[src/rtl/regfile_wb_arbiter_if.sv]
// Write-back bundle: two requester handshakes plus the registered register-file write port.
// The arbiter takes the slave modport; requesters and the register file take the master side.
interface regfile_wb_arbiter_if #(
    parameter int DW = 32,
    parameter int AW = 5
);
    logic          req0_valid;
    logic [AW-1:0] req0_addr;
    logic [DW-1:0] req0_data;
    logic          req0_ready;

    logic          req1_valid;
    logic [AW-1:0] req1_addr;
    logic [DW-1:0] req1_data;
    logic          req1_ready;

    logic          WE3;
    logic [AW-1:0] A3;
    logic [DW-1:0] WD3;
    logic          last_grant;
    logic          busy;

    modport master (
        output req0_valid, req0_addr, req0_data,
        input  req0_ready,
        output req1_valid, req1_addr, req1_data,
        input  req1_ready,
        input  WE3, A3, WD3, last_grant, busy
    );

    modport slave (
        input  req0_valid, req0_addr, req0_data,
        output req0_ready,
        input  req1_valid, req1_addr, req1_data,
        output req1_ready,
        output WE3, A3, WD3, last_grant, busy
    );
endinterface

[src/rtl/regfile_wb_arbiter.sv]
// Two-requester write-back arbiter feeding the register-file write port (WE3/A3/WD3).
// Define ARB_RR_EN for round-robin arbitration; otherwise requester 0 has fixed priority.
module regfile_wb_arbiter #(
    parameter int DW = 32,
    parameter int AW = 5
) (
    input  logic                  clk,
    input  logic                  reset,
    regfile_wb_arbiter_if.slave   bus
);

    typedef struct packed {
        logic [AW-1:0] addr;
        logic [DW-1:0] data;
    } entry_t;

    logic   [1:0] req_valid;
    entry_t       req_entry [2];

    logic   [1:0] buf_full;
    entry_t       buf_q     [2];

    logic   [1:0] grant;
    logic   [1:0] ready;
    logic   [1:0] load;
    entry_t       sel_entry;

    logic          we3_q;
    logic [AW-1:0] a3_q;
    logic [DW-1:0] wd3_q;
    logic          last_grant_q;

    assign req_valid    = {bus.req1_valid, bus.req0_valid};
    assign req_entry[0] = '{addr: bus.req0_addr, data: bus.req0_data};
    assign req_entry[1] = '{addr: bus.req1_addr, data: bus.req1_data};

    // Grant depends only on registered state, which keeps every ready free of input paths.
    always_comb begin
        grant = 2'b00;
        if (buf_full == 2'b11) begin
`ifdef ARB_RR_EN
            if (last_grant_q) grant[0] = 1'b1;
            else              grant[1] = 1'b1;
`else
            grant[0] = 1'b1;
`endif
        end else begin
            grant = buf_full;
        end
    end

    always_comb begin
        ready = ~buf_full | grant;
        for (int n = 0; n < 2; n++) begin
            load[n] = req_valid[n] & ready[n] & (req_entry[n].addr != '0);
        end
        sel_entry = grant[1] ? buf_q[1] : buf_q[0];
    end

    // NOTE: all state uses non-blocking assignments so every register samples pre-edge values.
    always_ff @(posedge clk or posedge reset) begin
        if (reset) begin
            buf_full <= 2'b00;
        end else begin
            buf_full <= load | (buf_full & ~grant);
        end
    end

    // NOTE: payload registers carry no reset; buf_full qualifies them, so stale contents never issue.
    always_ff @(posedge clk) begin
        for (int n = 0; n < 2; n++) begin
            if (load[n]) buf_q[n] <= req_entry[n];
        end
    end

    always_ff @(posedge clk or posedge reset) begin
        if (reset) begin
            we3_q        <= 1'b0;
            a3_q         <= '0;
            wd3_q        <= '0;
            last_grant_q <= 1'b1;
        end else begin
            we3_q <= |grant;
            if (|grant) begin
                a3_q         <= sel_entry.addr;
                wd3_q        <= sel_entry.data;
                last_grant_q <= grant[1];
            end
        end
    end

    assign bus.req0_ready = ready[0];
    assign bus.req1_ready = ready[1];
    assign bus.WE3        = we3_q;
    assign bus.A3         = a3_q;
    assign bus.WD3        = wd3_q;
    assign bus.last_grant = last_grant_q;
    assign bus.busy       = (|buf_full) | we3_q;

endmodule

[src/flat_wrapper.sv]
// flat-port wrapper written by rule: the top's interface ports become plain ports
module regfile_wb_arbiter_flat 
#(
    parameter int DW = 32,
    parameter int AW = 5
)
  (clk, reset, bus_req0_valid, bus_req0_addr, bus_req0_data, bus_req0_ready, bus_req1_valid, bus_req1_addr, bus_req1_data, bus_req1_ready, bus_WE3, bus_A3, bus_WD3, bus_last_grant, bus_busy);
  regfile_wb_arbiter_if #(.DW(DW), .AW(AW)) bus_i ();
  input  logic clk;
  input  logic reset;
  input wire logic [$bits(bus_i.req0_valid)-1:0] bus_req0_valid;
  input wire logic [$bits(bus_i.req0_addr)-1:0] bus_req0_addr;
  input wire logic [$bits(bus_i.req0_data)-1:0] bus_req0_data;
  output wire logic [$bits(bus_i.req0_ready)-1:0] bus_req0_ready;
  input wire logic [$bits(bus_i.req1_valid)-1:0] bus_req1_valid;
  input wire logic [$bits(bus_i.req1_addr)-1:0] bus_req1_addr;
  input wire logic [$bits(bus_i.req1_data)-1:0] bus_req1_data;
  output wire logic [$bits(bus_i.req1_ready)-1:0] bus_req1_ready;
  output wire logic [$bits(bus_i.WE3)-1:0] bus_WE3;
  output wire logic [$bits(bus_i.A3)-1:0] bus_A3;
  output wire logic [$bits(bus_i.WD3)-1:0] bus_WD3;
  output wire logic [$bits(bus_i.last_grant)-1:0] bus_last_grant;
  output wire logic [$bits(bus_i.busy)-1:0] bus_busy;
  assign bus_i.req0_valid = bus_req0_valid;
  assign bus_i.req0_addr = bus_req0_addr;
  assign bus_i.req0_data = bus_req0_data;
  assign bus_req0_ready = bus_i.req0_ready;
  assign bus_i.req1_valid = bus_req1_valid;
  assign bus_i.req1_addr = bus_req1_addr;
  assign bus_i.req1_data = bus_req1_data;
  assign bus_req1_ready = bus_i.req1_ready;
  assign bus_WE3 = bus_i.WE3;
  assign bus_A3 = bus_i.A3;
  assign bus_WD3 = bus_i.WD3;
  assign bus_last_grant = bus_i.last_grant;
  assign bus_busy = bus_i.busy;
  regfile_wb_arbiter #(.DW(DW), .AW(AW)) u_core (.clk(clk), .reset(reset), .bus(bus_i));
endmodule
[config.mk]
export PLATFORM = asap7
export DESIGN_NAME = regfile_wb_arbiter_flat
export DESIGN_NICKNAME = d
export VERILOG_FILES = /design/src/rtl/regfile_wb_arbiter_if.sv /design/src/rtl/regfile_wb_arbiter.sv /design/src/flat_wrapper.sv
export SDC_FILE = /design/constraint.sdc
export NUM_CORES = 1
export LEC_CHECK = 0
export BUFFER_PORTS_ARGS = -buffer_cell BUFx4_ASAP7_75t_R
export CAP_MARGIN = 20
export CORE_ASPECT_RATIO = 0.9
export CORE_MARGIN = 1
export CORE_UTILIZATION = 59
export CORNER = TC
export DETAILED_ROUTE_END_ITERATION = 16
export PLACE_DENSITY = 0.86
export SLEW_MARGIN = 20
export SYNTH_ARGS = -nofsm -noshare
export SYNTH_HDL_FRONTEND = slang
export SYNTH_SLANG_ARGS = --single-unit
export TNS_END_PERCENT = 5
[constraint.sdc]
# times in ps, capacitances in fF
create_clock -name clk -period 605 [get_ports clk]
set_clock_uncertainty 15 [all_clocks]
set_input_delay 121 -clock clk [delete_from_list [all_inputs] [get_ports clk]]
set_output_delay 121 -clock clk [all_outputs]
set_load 2 [all_outputs]
[asap7_excerpts/config.mk]
# From asap7/config.mk (excerpt)
# A value set with ?= is a default, which the design's own settings replace.
export DONT_USE_CELLS          = *x1p*_ASAP7* *xp*_ASAP7*
export DONT_USE_CELLS          += SDF* ICG*
export MIN_ROUTING_LAYER       ?= M2
export MIN_CLK_ROUTING_LAYER   ?= M4
export MAX_ROUTING_LAYER       ?= M7
[asap7_excerpts/tech.lef]
# From asap7/lef/asap7_tech_1x_201209.lef (excerpt)
LAYER M1
  TYPE ROUTING ;
  DIRECTION VERTICAL ;
  PITCH 0.036 ;
  WIDTH 0.018 ;
END M1
LAYER M2
  TYPE ROUTING ;
  DIRECTION HORIZONTAL ;
  WIDTH 0.018 ;
  PITCH 0.045 0.036 ;
END M2
LAYER M3
  TYPE ROUTING ;
  DIRECTION VERTICAL ;
  PITCH 0.036 ;
  WIDTH 0.018 ;
END M3
LAYER M4
  TYPE ROUTING ;
  DIRECTION HORIZONTAL ;
  PITCH 0.048 ;
  WIDTH 0.024 ;
END M4
LAYER M5
  TYPE ROUTING ;
  DIRECTION VERTICAL ;
  PITCH 0.048 ;
  WIDTH 0.024 ;
END M5
LAYER M6
  TYPE ROUTING ;
  DIRECTION HORIZONTAL ;
  PITCH 0.064 ;
  WIDTH 0.032 ;
END M6
LAYER M7
  TYPE ROUTING ;
  DIRECTION VERTICAL ;
  PITCH 0.064 ;
  WIDTH 0.032 ;
  TYPE ROUTING ;
  DIRECTION VERTICAL ;
END M7
# From asap7/lef/asap7sc7p5t_28_R_1x_220121a.lef (excerpt)
SITE asap7sc7p5t
  CLASS CORE ;
  SIZE 0.054 BY 0.270 ;
END asap7sc7p5t
[asap7_excerpts/setRC.tcl]
# From asap7/setRC.tcl (excerpt)
# Resistance in kohm and capacitance in fF, per um of wire. Final timing uses extracted values instead.
set_layer_rc -layer M2 -resistance 4.62311E-02 -capacitance 1.84542E-01
set_layer_rc -layer M3 -resistance 3.63251E-02 -capacitance 1.53955E-01
set_layer_rc -layer M4 -resistance 2.03083E-02 -capacitance 1.89434E-01
set_layer_rc -layer M5 -resistance 1.93005E-02 -capacitance 1.71593E-01
set_layer_rc -layer M6 -resistance 1.18619E-02 -capacitance 1.76146E-01
set_layer_rc -layer M7 -resistance 1.25311E-02 -capacitance 1.47030E-01
set_wire_rc -signal -resistance 3.23151E-02 -capacitance 1.73323E-01
set_wire_rc -clock -resistance 5.13971E-02 -capacitance 1.44549E-01
[asap7_excerpts/cells.lib]
/* Excerpt of the cell library that the flow read, with its values unchanged. It holds, for a
   selection of cell families, the type with the most instances after synthesis of the first run. It
   also covers part of the worst setup path after layout of the first run. Delay tables are given
   for some arcs of that path, cut to the rows and columns near its slews and loads. Units and
   nominal conditions, the same in each file, are given once. Other cells, attributes and tables are
   omitted. */
/* asap7/lib/NLDM/asap7sc7p5t_AO_RVT_TT_nldm_211120.lib.gz */
library (asap7sc7p5t_AO_RVT_TT_nldm_211120) {
  delay_model : table_lookup;
  capacitive_load_unit (1,ff);
  leakage_power_unit : "1pW";
  time_unit : "1ps";
  voltage_unit : "1V";
  input_threshold_pct_fall : 50;
  input_threshold_pct_rise : 50;
  nom_temperature : 25;
  nom_voltage : 0.7;
  output_threshold_pct_fall : 50;
  output_threshold_pct_rise : 50;
  slew_lower_threshold_pct_fall : 10;
  slew_lower_threshold_pct_rise : 10;
  slew_upper_threshold_pct_fall : 90;
  slew_upper_threshold_pct_rise : 90;
  operating_conditions (PVT_0P7V_25C) {
    process : 1;
    temperature : 25;
    voltage : 0.7;
  }
  cell (AO21x1_ASAP7_75t_R) {
    area : 0.08748;
    leakage_power () {
      value : 121.333;
    }
    pin (Y) {
      direction : output;
      function : "(A1 * A2) + (B)";
      max_capacitance : 46.08;
    }
    pin (A1) {
      direction : input;
      capacitance : 0.556025;
      rise_capacitance : 0.556025;
      fall_capacitance : 0.547479;
    }
    pin (A2) {
      direction : input;
      capacitance : 0.57002;
      rise_capacitance : 0.57002;
      fall_capacitance : 0.56961;
    }
    pin (B) {
      direction : input;
      capacitance : 0.570737;
      rise_capacitance : 0.56451;
      fall_capacitance : 0.570737;
    }
  }
}
/* asap7/lib/NLDM/asap7sc7p5t_INVBUF_RVT_TT_nldm_220122.lib.gz */
library (asap7sc7p5t_INVBUF_RVT_TT_nldm_211120) {
  lu_table_template (delay_template_7x7_x1) {
    variable_1 : input_net_transition;
    variable_2 : total_output_net_capacitance;
  }
  cell (BUFx3_ASAP7_75t_R) {
    area : 0.08748;
    pin (Y) {
      direction : output;
      function : "A";
      max_capacitance : 92.16;
      timing () {
        related_pin : "A";
        timing_sense : positive_unate;
        timing_type : combinational;
        cell_rise (delay_template_7x7_x1) {
          index_1 ("80, 160, 320");
          index_2 ("11.52, 23.04, 46.08");
          values ( \
            "47.4627, 62.842, 93.3083", \
            "57.2867, 72.6131, 103.187", \
            "70.2437, 85.4655, 115.86" \
          );
        }
      }
    }
    pin (A) {
      direction : input;
      capacitance : 0.62959;
      rise_capacitance : 0.62959;
      fall_capacitance : 0.629566;
    }
  }
  cell (BUFx4_ASAP7_75t_R) {
    area : 0.10206;
    pin (Y) {
      direction : output;
      function : "A";
      max_capacitance : 184.32;
      timing () {
        related_pin : "A";
        timing_sense : positive_unate;
        timing_type : combinational;
        cell_fall (delay_template_7x7_x1) {
          index_1 ("5, 10");
          index_2 ("2.88, 5.76");
          values ( \
            "26.2343, 29.8807", \
            "27.8941, 31.5193" \
          );
        }
      }
    }
    pin (A) {
      direction : input;
      capacitance : 0.538751;
      rise_capacitance : 0.538751;
      fall_capacitance : 0.538594;
    }
  }
  cell (INVx1_ASAP7_75t_R) {
    area : 0.04374;
    leakage_power () {
      value : 51.1588;
    }
    pin (Y) {
      direction : output;
      function : "!A";
      max_capacitance : 46.08;
      timing () {
        related_pin : "A";
        timing_sense : negative_unate;
        timing_type : combinational;
        cell_fall (delay_template_7x7_x1) {
          index_1 ("10, 20");
          index_2 ("0.72, 1.44, 2.88");
          values ( \
            "7.71302, 10.1596, 14.8368", \
            "10.1061, 13.3743, 18.4017" \
          );
        }
      }
    }
    pin (A) {
      direction : input;
      capacitance : 0.619928;
      rise_capacitance : 0.619928;
      fall_capacitance : 0.619647;
    }
  }
}
/* asap7/lib/NLDM/asap7sc7p5t_SEQ_RVT_TT_nldm_220123.lib */
library (asap7sc7p5t_SEQ_RVT_TT_nldm_220123) {
  lu_table_template (delay_template_7x7) {
    variable_1 : input_net_transition;
    variable_2 : total_output_net_capacitance;
  }
  cell (DFFASRHQNx1_ASAP7_75t_R) {
    area : 0.37908;
    pin (QN) {
      direction : output;
      function : "IQN";
      max_capacitance : 46.08;
      timing () {
        related_pin : "CLK";
        timing_sense : non_unate;
        timing_type : rising_edge;
        cell_rise (delay_template_7x7) {
          index_1 ("10, 20");
          index_2 ("2.88, 5.76, 11.52");
          values ( \
            "66.7304, 80.8384, 105.117", \
            "70.0939, 84.197, 108.496" \
          );
        }
      }
    }
    pin (CLK) {
      direction : input;
      capacitance : 0.462899;
      rise_capacitance : 0.462899;
      fall_capacitance : 0.461096;
    }
    pin (D) {
      direction : input;
      capacitance : 0.561679;
      rise_capacitance : 0.561679;
      fall_capacitance : 0.558755;
    }
    pin (RESETN) {
      direction : input;
      capacitance : 0.73979;
      rise_capacitance : 0.73979;
      fall_capacitance : 0.737324;
    }
    pin (SETN) {
      direction : input;
      capacitance : 1.07945;
      rise_capacitance : 1.07724;
      fall_capacitance : 1.07945;
    }
    ff (IQN,IQNN) {
      clear : "!SETN";
      clocked_on : "CLK";
      next_state : "!D";
      preset : "!RESETN";
    }
  }
  cell (DFFHQNx1_ASAP7_75t_R) {
    area : 0.2916;
    leakage_power () {
      value : 229.737;
    }
    pin (QN) {
      direction : output;
      function : "IQN";
      max_capacitance : 46.08;
    }
    pin (CLK) {
      direction : input;
      capacitance : 0.474736;
      rise_capacitance : 0.474467;
      fall_capacitance : 0.474736;
    }
    pin (D) {
      direction : input;
      capacitance : 0.558822;
      rise_capacitance : 0.558822;
      fall_capacitance : 0.555706;
    }
    ff (IQN,IQNN) {
      clocked_on : "CLK";
      next_state : "!D";
    }
  }
}
/* asap7/lib/NLDM/asap7sc7p5t_SIMPLE_RVT_TT_nldm_211120.lib.gz */
library (asap7sc7p5t_SIMPLE_RVT_TT_nldm_211120) {
  lu_table_template (delay_template_7x7_x1) {
    variable_1 : input_net_transition;
    variable_2 : total_output_net_capacitance;
  }
  cell (AND3x1_ASAP7_75t_R) {
    area : 0.08748;
    pin (Y) {
      direction : output;
      function : "(A * B * C)";
      max_capacitance : 46.08;
      timing () {
        related_pin : "C";
        timing_sense : positive_unate;
        timing_type : combinational;
        cell_rise (delay_template_7x7_x1) {
          index_1 ("40, 80, 160");
          index_2 ("0.72, 1.44, 2.88");
          values ( \
            "28.9377, 32.7618, 39.3041", \
            "33.3822, 37.2865, 43.9505", \
            "39.6781, 43.7865, 50.6245" \
          );
        }
      }
    }
    pin (A) {
      direction : input;
      capacitance : 0.589755;
      rise_capacitance : 0.589102;
      fall_capacitance : 0.589755;
    }
    pin (B) {
      direction : input;
      capacitance : 0.553015;
      rise_capacitance : 0.553015;
      fall_capacitance : 0.541101;
    }
    pin (C) {
      direction : input;
      capacitance : 0.55229;
      rise_capacitance : 0.55229;
      fall_capacitance : 0.539277;
    }
  }
}
* Word-level counts from Yosys, hierarchy flattened
Memory sizes are Yosys's and may differ from the RTL's. Cells that the tools add are included.
Word-level totals: input port bits 78, memory bits (writable) 74, output and inout port bits 42, memories kept 1, bits in registers 41, logic and storage cells 28
Memory list:
- u_core.buf_q | words 2, bits a word 37, rd ports 2, clocked after Yosys merged registers in 0, write ports 2, line regfile_wb_arbiter.sv:21 | entry_t buf_q [2];
Operators by class: reduce and logical (&&, ||, !) cells 4, eq/ne operators 1, multiplexer cells 7, bitwise operators 10
Operator list (count):
- 2-to-1 mux 37 bit | 1
- nonzero test 5 bit | 2
- 2-to-1 mux 1 bit | 6
- bitwise AND 1 bit | 4
- NOT 2 bit | 2
- bitwise OR 2 bit | 2
- OR reduction 2 bit | 2
- bitwise AND 2 bit | 1
- equality test 2 bit, second input constant | 1
- bitwise OR 1 bit | 1

* Depth between registers and ports, before layout
Gate-level depths: netlist of the first run.
word-level depth 7, gate-level depth with buffers 5, depth with buffers taken out 3

* Worst setup path after synthesis of the first run
No wires, ideal clock.
path kind in2reg, start point in bus_req1_addr[4], end point mem u_core.buf_q[0][39] (netlist bit), slack 310.7 ps, required time 573.0 ps, arrival time 262.3 ps, library setup time 17.0 ps, path buffers 2, cell stages on the path 5, path through OR5x1 > BUFx6f > NAND2x2 > BUFx6f > AO21x2
RTL lines:
- start, declared | line flat_wrapper.sv:16 | input wire logic [$bits(bus_i.req1_addr)-1:0] bus_req1_addr;
- end, declared | line regfile_wb_arbiter.sv:21

* Final worst setup path of the first run
start point reg u_core.buf_full[0], end point out bus_busy
On the way: longest elaborated chain between the ends 2
RTL lines:
- start, declared | line regfile_wb_arbiter.sv:20 | logic [1:0] buf_full;
- start signal, assigned | line regfile_wb_arbiter.sv:65 | buf_full <= load | (buf_full & ~grant);
- OR reduction 2 bit | line regfile_wb_arbiter.sv:98 | assign bus.busy = (|buf_full) | we3_q;
- bitwise OR 1 bit | line regfile_wb_arbiter.sv:98
- end, declared | line flat_wrapper.sv:23 | output wire logic [$bits(bus_i.busy)-1:0] bus_busy;
Every way passes these cells.

* The excerpt's cells in the synthesized netlist of the first run
Cells by type:
- INVx1 | count 118, area of all instances 5.161 sq um
- DFFHQNx1 | count 74, area of all instances 21.578 sq um
- AO21x1 | count 73, area of all instances 6.386 sq um
- DFFASRHQNx1 | count 41, area of all instances 15.542 sq um
- AND3x1 | count 33, area of all instances 2.887 sq um
- BUFx3 | count 9, area of all instances 0.787 sq um
- other types (14) | count 189, area of all instances 19.144 sq um
- total | count 537, area of all instances 71.486 sq um

* Slew, load and delay along the final worst setup path of the first run
Loads are pin plus wire capacitance. Wire resistance can move a delay away from a plain table lookup.
Launch: path kind reg2out, launch clock arrival 80.9 ps
Arc by arc:
- DFFASRHQNx1 | pins CLK -> QN, edge in and out rise -> rise, input wire delay 0.0 ps, input slew 13.4 ps, fanout 17, output load 10.82 fF, arc delay 102.3 ps
- BUFx3 | pins A -> Y, edge in and out rise -> rise, input wire delay 2.2 ps, input slew 110.9 ps, fanout 27, output load 18.18 fF, arc delay 58.8 ps
- AND3x1 | pins C -> Y, edge in and out rise -> rise, input wire delay 3.0 ps, input slew 62.5 ps, fanout 1, output load 0.65 fF, arc delay 31.1 ps
- INVx1 | pins A -> Y, edge in and out rise -> fall, input wire delay 0.0 ps, input slew 15.0 ps, fanout 1, output load 0.56 fF, arc delay 8.3 ps
- BUFx4 | pins A -> Y, edge in and out fall -> fall, input wire delay 0.0 ps, input slew 8.0 ps, fanout 1, output load 2.18 fF, arc delay 26.3 ps
At the end point: arrival time 313.1 ps, required time 469.0 ps, slack 155.9 ps

==> impl_results.md, run 1 <==
* Drt pass-1 iters at 4
* DR WL/cell at between 1.5 and 2 um
* Fin. max-slew vios at 0
* Total gr overflow at 0
* Flop pwr share at 0.383
* Post-DP HPWL at 1.03 mm
* RSZ-0062 raised after global routing: false
* Vias in the first global route at 4985
* Max-cap violation count at 0
* Total number of vias at 5236
* DRT iter0 DRCs at 101
* Hold WS at 46.2 ps
* Fin crit share at 0.742
* Syn Inst Count at 537
* Antenna Nets Post-Route at 0
* Buf+Inv Stages, Crit Path at 3
* Final min period at approximately 450 ps
* Layout Nets at 760
* Cell Pwr Density at 7540 nW/um2
* Post-DR vias/cell at 6.79
* Layout Area Growth over Synthesis at 27.0%
* CP peak stage delay at approximately 100 ps
* Gr busiest metal: M2
* Non-filler instance count after layout at 771
* Final GP Congestion at around 0.55
* Comb pwr share at 0.188
* H-tree levels at 4
* CTS resizes at 0
* Yosys top cell area share at 0.302
* Worst slew pin tran at 191 ps
* Achievable Freq at ~2.2 GHz
* Slowest stage cell, crit path: DFFASRHQNx1
* P_int at 0.000519 W
* CP Cell Sequence: BUFx3 > AND3x1 > INVx1 > BUFx4
* WP data required at 469 ps
* Clock Power Share at 0.429
* Post-route setup TNS at 0 ps
* CTS Sinks at ~120
* Worst-skew pair later-pin latency at about 82 ps
* Die X at 13.6 um
* Post-synthesis cell area at 71.5 um2
* Hold_buf cts at 0
* Sw Pwr at between 0.00015 and 0.0002 W
* Share of cells above drive strength 1 at 0.377
* Maximum VDD drop at 2.77 mV
* DRC errors left at 0
* Synth top area cells: DFFHQNx1, DFFASRHQNx1, AO21x1
* TritonCTS clock tree: built
* Synth cell types at 20
* Ant diodes at 0
* Sequential area share after synthesis at 0.519
* First-pass GRT wire length at 2.39 mm
* Seq cells post-synth at 115
* Lkg Pwr at 73.0 nW
* Synth Area per Inst at 0.133 um2
* IO Pins at 120
* Status: finished clean
* Post-synth ARST share at 0.357
* CP endpoint kind: output pin
* Worst Hold Class: reg -> reg
* Post-synth top flop: DFFHQNx1
* Grt M4 use at 0.0416
* Final WL at 1.50 mm
* CP Launch Type: flop
* Setup violators final at 0
* Worst slew margin at 0.404
* Crit-path leading delay family: flip-flops
* Dpl cells at 739
* Cell Rows at 38
* Count leader, synth: INVx1
* Core ar. at approximately 120 um2
* Max FO, Critical Path at 27
* CTS max path bufs at 2
* Die area at 169 um2
* Commonest cells in the netlist: INVx1, DFFHQNx1, AO21x1
* Reg clk slew, reported paths at approximately 13 ps
* Gr usage total at 0.113
* CP arrival at between 300 and 400 ps
* Total CTS buffers at 17
* Clk root buf: BUFx4
* # port buffers at 118
* Final-report hold violation count at 0
* Largest net degree at the start of global routing at 54
* Die H at between 10 and 15 um
* Post-CTS Setup Bufs at 0
* Starting density of the core at 0.603
* M2 Usage GRT at 0.240
* Yosys top cell by area: DFFHQNx1
* Sw Ratio at 0.242
* Yosys warning count at 1
* Critical path class: reg -> out
* Global Route M3 Usage at 0.230
-- routing by layer --
metal  vias to the layer above  wire (um)
M7                           -          0
M6                           0          0
M5                           0         83
M4                          93        190
M3                         416        731
M2                        2737        497
M1                        1990          -
-- per-stage QoR --
step	power [W]	area, um2	utilization	setup WS, ps
after floorplan	0.000355	73.3	-	311
after global placement	0.000391	84.4	0.712	202
after detailed placement	0.000394	84.7	0.715	197
after CTS	0.000686	90.8	0.766	161
after global routing	0.000701	90.8	0.766	146
final	0.000685	90.8	0.766	156
-- layout make-up --
type / count / area [um2]
inverters: 118 / 5.18
tie cells: 42 / 1.84
repair buffers: 125 / 12.8
clock inverters: 3 / 0.248
flip-flops and latches: 115 / 37.1
multi-input cells: 263 / 25.6
fillers: 560 / 27.8
clock buffers: 29 / 5.83
well taps: 76 / 2.22
-- cells by family (layout without fill, tap and decap cells) --
| kind of cell | Yosys count | after routing | synth area share |
|---|---|---|---|
| compound gates | 185 | 185 | 0.260 |
| buf+inv | 158 | 275 | 0.122 |
| flops | 115 | 115 | 0.519 |
| simple gates | 78 | 78 | 0.0983 |
| other cells | 1 | 42 | 0.000612 |
-- registers in the layout (all words and copies together) (netlist names) --
signal,count
u_core.bus.WE3,1
u_core.buf_full,2
u_core.bus.last_grant,1
u_core.buf_q,74
u_core.bus.WD3,32
u_core.bus.A3,5
-- path summary, 6_finish.rpt --
check / startpoint / to / slack, ps / cells past startpoint
worst max register to register: u_core.buf_full[0]$_DFF_PP0_ / u_core.buf_q[0][71]$_DFFE_PP_ / 239 / 3
worst min register to register: u_core.buf_q[0][29]$_DFFE_PP_ / u_core.bus.WD3[29]$_DFFE_PP0P_ / 46 / 2
max in group asynchronous: reset / u_core.bus.last_grant$_DFFE_PP1P_ / 417 / 2
worst max-delay path: u_core.buf_full[0]$_DFF_PP0_ / bus_busy / 156 / 4
min in group asynchronous: reset / u_core.bus.WD3[9]$_DFFE_PP0P_ / 71 / 2
worst min-delay path: u_core.buf_q[0][29]$_DFFE_PP_ / u_core.bus.WD3[29]$_DFFE_PP0P_ / 46 / 2
-- power by group through the flow --
stage                     Combinational, W  Clock, W  Sequential [W]
after global placement            0.000125         0        0.000267
after detailed placement          0.000127         0        0.000267
after CTS                         0.000128  0.000295        0.000262
after floorplan                  0.0000895         0        0.000265
after global routing              0.000135  0.000302        0.000264
final                             0.000129  0.000294        0.000262
-- placed cells by master, fill, tap and decap left out, types with 3 or more instances in the layout --
master	count
BUFx4f	3
TIEHIx1	42
AO21x2	30
BUFx2	3
OA211x2	37
AO22x1	4
DFFHQNx1	74
OA21x2	34
BUFx3	5
BUFx24	3
NAND2x1	38
DFFASRHQNx1	41
AO21x1	73
AND3x1	33
AO32x1	5
BUFx4	119
BUFx10	18
INVx1	117
-- worst reg2reg max path, delay by kind of cell (launching register included) --
| family | cells | stage delay (ps) |
|---|---|---|
| flip-flops | 1 | 101 |
| AO/OA/AOI/OAI | 2 | 139 |
| AND/OR/NAND/NOR | 1 | 96 |
No activity file was read; power rests on OpenSTA's default activity.
==> run 2: changes to the inputs <==
--- a/config.mk
+++ b/config.mk
@@ -9,10 +9,10 @@
 export CAP_MARGIN = 20
 export CORE_ASPECT_RATIO = 0.9
 export CORE_MARGIN = 1
-export CORE_UTILIZATION = 59
+export CORE_UTILIZATION = 55
 export CORNER = TC
 export DETAILED_ROUTE_END_ITERATION = 16
-export PLACE_DENSITY = 0.86
+export PLACE_DENSITY = 0.81
 export SLEW_MARGIN = 20
 export SYNTH_ARGS = -nofsm -noshare
 export SYNTH_HDL_FRONTEND = slang
==> constraint.sdc (replaced) <==
# times in ps, capacitances in fF
create_clock -name clk -period 450 [get_ports clk]
set_clock_uncertainty 15 [all_clocks]
set_input_delay 90 -clock clk [delete_from_list [all_inputs] [get_ports clk]]
set_output_delay 90 -clock clk [all_outputs]
set_load 2 [all_outputs]
==> run 2 against run 1 <==
Largest cell class unchanged; setup slack got worse by 92 ps; clock power is 13% higher; global-route usage down 1.0 points; non-clock buffer count increased by 2; largest power group is now registers; design area shrank 1.1%.
==> impl_results.md, run 2 (synthesis gave the netlist of run 1 again) <==
* Status: finished clean
* WP data required at 345 ps (-124 ps)
* Maximum VDD drop at 3.19 mV (+15%)
* Register-to-register setup slack at 122 ps (-117 ps)
* Post-route setup TNS at 0 ps (unchanged)
* # port buffers at 118 (unchanged)
* Achievable Freq at between 2 and 3 GHz
* Layout Nets at 762 (+0.26%)
* Final min period at between 300 and 400 ps
* CTS Sinks at 115 (unchanged)
* Core ar. at 126 um2 (+6.5%)
* Most common cell after layout, fill and taps aside: BUFx4
* Final Cell Area at 89.8 um2 (-1.1%)
* Post-DR vias/cell at 6.69 (-1.4%)
* Post-DP HPWL at 1.02 mm (-0.62%)
* Fin. max-slew vios at 0 (unchanged)
* Total gr overflow at 0 (unchanged)
* Worst Hold Class: in -> async
* Max FFs per register at 74 (unchanged)
* Die area at 180 um2 (+6.1%)
* Slowest stage cell, crit path: DFFASRHQNx1
* FF-to-FF End: u_core.bus.WD3[4]$_DFFE_PP0P_
* Hold_buf cts at 0 (unchanged)
* IO Pins at 120 (unchanged)
* Gr usage total at 0.103 (-0.0101)
* Setup violators final at 0 (unchanged)
* Critical Path Source: u_core.buf_full[0]$_DFF_PP0_
* CP arrival at 281 ps (-32 ps)
* Final-report hold violation count at 0 (unchanged)
* Die X at 14.0 um (+3.1%)
* H-tree levels at 4 (unchanged)
* Fin crit share at 0.857
* Max FO, Critical Path at 19 (-30%)
* Cell Rows at 39 (+2.6%)
* CP Launch Type: flop
* Final WL at 1.45 mm (-3.7%)
* CP endpoint kind: output pin
* Total number of vias at 5175 (-1.2%)
* Layout Area Growth over Synthesis at 25.6%
* RSZ-0062 raised after global routing: false
* Antenna Nets Post-Route at 0 (unchanged)
* TritonCTS clock tree: built
* Final GP Congestion at 0.541 (-1.9%)
* Largest net degree at the start of global routing at 41 (-24%)
* Post-CTS Setup Bufs at 0 (unchanged)
* Drt pass-1 iters at 4 (unchanged)
* Critical path class: reg -> out
* Commonest cells after routing, fill and taps aside: BUFx4, INVx1, DFFHQNx1, AO21x1, TIEHIx1
* Worst-skew pair later-pin latency at 87 ps (+5 ps)
* Ant diodes at 0 (unchanged)
* Placement Cell Area at 84.8 um2 (+0.14%)
* Worst Reg-to-Reg Cells at 3 (unchanged)
* Total CTS buffers at 17 (unchanged)
* DRC errors left at 0 (unchanged)
* Vias in the first global route at 4979 (-0.12%)
* Cell Pwr Density at 9530 nW/um2 (+26%)
* Reg clk slew, reported paths at 14 ps (about the same)
* Most flops, register: u_core.buf_q
* Reg2reg start: u_core.buf_full[0]$_DFF_PP0_
* Worst slew pin tran at 139 ps (-52.1 ps)
* DR WL/cell at 1.87 um (-4.0%)
* Lkg Pwr at 71.2 nW (-2.5%)
* Setup crit end: bus_req1_ready
* Max-cap violation count at 0 (unchanged)
* CTS resizes at 0 (unchanged)
* # fillers at 677 (+21%)
* CP peak stage delay at 109 ps (+6 ps)
* Share of cells above drive strength 1 at 0.377 (unchanged)
* Die H at 12.8 um (+3.0%)
* Worst slew margin at 0.566 (+0.163)
* CP Cell Sequence: OR2x2 > BUFx4
* Starting density of the core at 0.566 (-0.0366)
* CTS max path bufs at 2 (unchanged)
* First-pass GRT wire length at 2.31 mm (-3.4%)
* DRT iter0 DRCs at 137 (+36%)
* Clk root buf: BUFx4
-- run 2: area by class of cell --
| cell class | count | area [um2] | share of cell area |
|---|---|---|---|
| multi-input cells | 263 | 25.6 | 0.285 |
| clock buffers | 28 | 4.83 | 0.0537 |
| flip-flops and latches | 115 | 37.1 | 0.413 |
| inverters | 118 | 5.18 | 0.0576 |
| well taps | 78 | 2.27 | 0.0253 |
| repair buffers | 127 | 12.8 | 0.143 |
| clock inverters | 2 | 0.146 | 0.00162 |
| tie cells | 42 | 1.84 | 0.0205 |
-- run 2: power by group --
part	leakage, nW	switching, W	internal, W
clock	7.09	0.000118	0.000214
sequential	24.2	0.0000184	0.000334
combinational	39.8	0.0000759	0.0000954
total	71.2	0.000212	0.000644
-- run 2: metrics by stage --
step                      power [W]   util  hold slack (ps)  std cells  worst slack, ps
after global placement     0.000527  0.672             48.0        743              129
final                      0.000856  0.711             6.50        773             64.4
after CTS                  0.000857  0.711             6.02        773             71.1
after floorplan            0.000477      -             46.5        578              187
after detailed placement   0.000530  0.672             47.7        743              125
after global routing       0.000881  0.711             1.23        773             57.2
-- run 2: metal layers --
metal	GRT usage	wire length, um	vias to the layer above
M6	0	0	0
M1	-	-	1992
M3	0.201	697	359
M4	0.0412	170	98
M2	0.221	501	2726
M5	0.0464	77	0
M7	0	0	-
-- run 2: critical path, delay by kind of cell, from the launching register on --
kind | cells | cell delay, ps
buf+inv | 1 | 32
flops | 1 | 109
simple gates | 1 | 51
-- run 2: worst min-delay path by stage --
stage,to,slack (ps),start
after floorplan,u_core.bus.A3[0]$_DFFE_PP0P_,46,u_core.buf_q[0][32]$_DFFE_PP_
after global placement,u_core.bus.A3[3]$_DFFE_PP0P_,48,u_core.buf_q[0][35]$_DFFE_PP_
after detailed placement,u_core.bus.A3[3]$_DFFE_PP0P_,48,u_core.buf_q[0][35]$_DFFE_PP_
after CTS,u_core.bus.WD3[13]$_DFFE_PP0P_,6,reset
after global routing,u_core.bus.WD3[12]$_DFFE_PP0P_,1,reset
final,u_core.bus.WD3[13]$_DFFE_PP0P_,7,reset
==> run 3: changes to the inputs <==
--- a/config.mk
+++ b/config.mk
@@ -9,10 +9,10 @@
 export CAP_MARGIN = 20
 export CORE_ASPECT_RATIO = 0.9
 export CORE_MARGIN = 1
-export CORE_UTILIZATION = 55
+export CORE_UTILIZATION = 50
 export CORNER = TC
 export DETAILED_ROUTE_END_ITERATION = 16
-export PLACE_DENSITY = 0.81
+export PLACE_DENSITY = 0.78
 export SLEW_MARGIN = 20
 export SYNTH_ARGS = -nofsm -noshare
 export SYNTH_HDL_FRONTEND = slang
==> constraint.sdc (replaced) <==
# times in ps, capacitances in fF
create_clock -name clk -period 310 [get_ports clk]
set_clock_uncertainty 15 [all_clocks]
set_input_delay 62 -clock clk [delete_from_list [all_inputs] [get_ports clk]]
set_output_delay 62 -clock clk [all_outputs]
set_load 2 [all_outputs]
==> run 3 against run 2 <==
Clock power up 64%; core utilization down 2.1 points; count of clock-buffer cells in the layout unchanged; setup slack worse by 56 ps; first-iteration DRC count down 34%; design area up 6.7%; power up 54%; register-to-register slack worse by 110 ps; sequential power up 44%; critical endpoint unchanged; largest cell class unchanged.
==> impl_results.md, run 3 (synthesis gave the netlist of run 1 again) <==
* Status: finished clean
* Most common cell after layout, fill and taps aside: BUFx4
* Antenna Nets Post-Route at 0 (unchanged)
* Post-DR vias/cell at 6.41 (-4.3%)
* Final Cell Area at 95.8 um2 (+6.7%)
* TritonCTS clock tree: built
* Setup crit end: bus_req1_ready
* Vias in the first global route at 5264 (+5.7%)
* Reg clk slew, reported paths at 14 ps (about the same)
* Final GP Congestion at 0.548 (+1.2%)
* Starting density of the core at 0.515 (-0.0508)
* Max FFs per register at 74 (unchanged)
* Critical path class: reg -> out
* Worst Hold Class: in -> reg
* Cell Pwr Density at 13800 nW/um2 (+45%)
* Post-DP HPWL at 1.07 mm (+4.7%)
* Total CTS buffers at 17 (unchanged)
* Lkg Pwr at 78.1 nW (+9.7%)
* WP data required at 233 ps (-112 ps)
* Final setup margin at 8.04 ps (-56.4 ps)
* Worst slack at placement at 35.0 ps (-90.2 ps)
* Commonest cells after routing, fill and taps aside: BUFx4, INVx1, DFFHQNx1, AO21x1, BUFx2
* Final-report hold violation count at 0 (unchanged)
* Final min period at 302 ps
* Drt pass-1 iters at 4 (unchanged)
* CTS max path bufs at 2 (unchanged)
* Hold WS at 7.38 ps (+0.880 ps)
* Worst-skew pair later-pin latency at 81 ps (-6 ps)
* Total gr overflow at 0 (unchanged)
* Layout Area Growth over Synthesis at 34.0%
* DRC errors left at 0 (unchanged)
* Largest net degree at the start of global routing at 48 (+17%)
* CP arrival at 225 ps (-56 ps)
* Max FO, Critical Path at 6 (-13)
* Core ar. at 139 um2 (+9.9%)
* # port buffers at 118 (unchanged)
* Total number of vias at 5368 (+3.7%)
* Cell Rows at 41 (+5.1%)
* Register-to-register setup slack at 8 ps (-114 ps)
* Fin crit share at 0.974
* Dpl cells at 752 (+1.2%)
* M4 Wirelength at 163 um (-4.1%)
* Share of cells above drive strength 1 at 0.427 (+0.0503)
* Gr usage total at 0.101 (-0.00244)
* Max-cap violation count at 0 (unchanged)
* Worst slew margin at 0.695 (+0.129)
* Reg2reg start: u_core.buf_full[0]$_DFF_PP0_
* H-tree levels at 4 (unchanged)
* Achievable Freq at 3.31 GHz
* IO Pins at 120 (unchanged)
* Most flops, register: u_core.buf_q
* Die H at 13.3 um (+4.1%)
* Placement Cell Area at 85.7 um2 (+1.0%)
* Clk root buf: BUFx4
* Worst Reg-to-Reg Cells at 7 (+4)
* WL M3 at 746 um (+7.0%)
* FF-to-FF End: u_core.buf_q[0][67]$_DFFE_PP_
* Setup violators final at 0 (unchanged)
* Maximum VDD drop at 5.61 mV (+76%)
* Critical Path Source: u_core.buf_full[0]$_DFF_PP0_
* CP Launch Type: flop
* M2 wire length at 549 um (+9.6%)
* Fin. max-slew vios at 0 (unchanged)
* Non-filler instance count after layout at 838 (+8.4%)
* CP endpoint kind: output pin
* Die area at 195 um2 (+8.5%)
* First-pass GRT wire length at 2.49 mm (+7.7%)
* DRT iter0 DRCs at 91 (-34%)
* Final WL at 1.55 mm (+6.9%)
* Post-route setup TNS at 0 ps (unchanged)
* CTS Sinks at 115 (unchanged)
* Ant diodes at 0 (unchanged)
* DR WL/cell at 1.85 um (-1.4%)
* Layout Nets at 821 (+7.7%)
* Worst slew pin tran at 97.7 ps (-41.2 ps)
* Die X at 14.6 um (+4.2%)
run 3: how the worst min path moves through the flow:
stage | from | cells past startpoint | endpoint
2_1_floorplan | u_core.buf_q[0][32]$_DFFE_PP_ | 2 | u_core.bus.A3[0]$_DFFE_PP0P_
3_3_place_gp | u_core.buf_q[0][34]$_DFFE_PP_ | 2 | u_core.bus.A3[2]$_DFFE_PP0P_
3_5_place_dp | u_core.buf_q[0][32]$_DFFE_PP_ | 2 | u_core.bus.A3[0]$_DFFE_PP0P_
4_1_cts | bus_req1_valid | 2 | u_core.buf_full[1]$_DFF_PP0_
5_1_grt | bus_req1_data[26] | 3 | u_core.buf_q[0][63]$_DFFE_PP_
6_report | bus_req1_data[21] | 3 | u_core.buf_q[0][58]$_DFFE_PP_
run 3: timing repair:
item,in CTS,in global routing
setup buffers,4,4
resized for setup,4,2
gates cloned,2,0
hold endpoints to repair,59,1
hold buffers,43,1
endpoints found under the setup margin,2,2
run 3: report_power, final:
group	internal (W)	total [W]	switching, W
sequential	0.000485	0.000510	0.0000255
clock	0.000362	0.000544	0.000182
combinational	0.000152	0.000268	0.000116
total	0.00100	0.00132	0.000323
run 3: stage by stage:
| step | util | power, W |
|---|---|---|
| detailed placement | 0.618 | 0.000773 |
| floorplan | - | 0.000692 |
| global placement | 0.618 | 0.000769 |
| global route | 0.691 | 0.00136 |
| finish | 0.691 | 0.00132 |
| CTS | 0.687 | 0.00132 |
run 3: critical path, cell delays in order, from the launching register on:
cell         delay (ps)
DFFASRHQNx1          65
BUFx10               31
OR2x6                29
BUFx6f               18
run 3: final cells by class:
cell class / instances / area [um2]
clock buffers: 28 / 5.44
clock inverters: 4 / 0.306
fillers: 730 / 42.9
inverters: 118 / 5.18
multi-input cells: 263 / 25.7
flip-flops and latches: 115 / 37.1
well taps: 82 / 2.39
tie cells: 42 / 1.84
repair buffers: 186 / 17.8
run 3: routing by layer:
layer,share of wire,track usage,vias to the layer above
M7,0,0,-
M6,0,0,0
M5,0.057,0.0475,0
M4,0.11,0.0295,91
M3,0.48,0.199,337
M2,0.35,0.219,2828
M1,-,-,2112
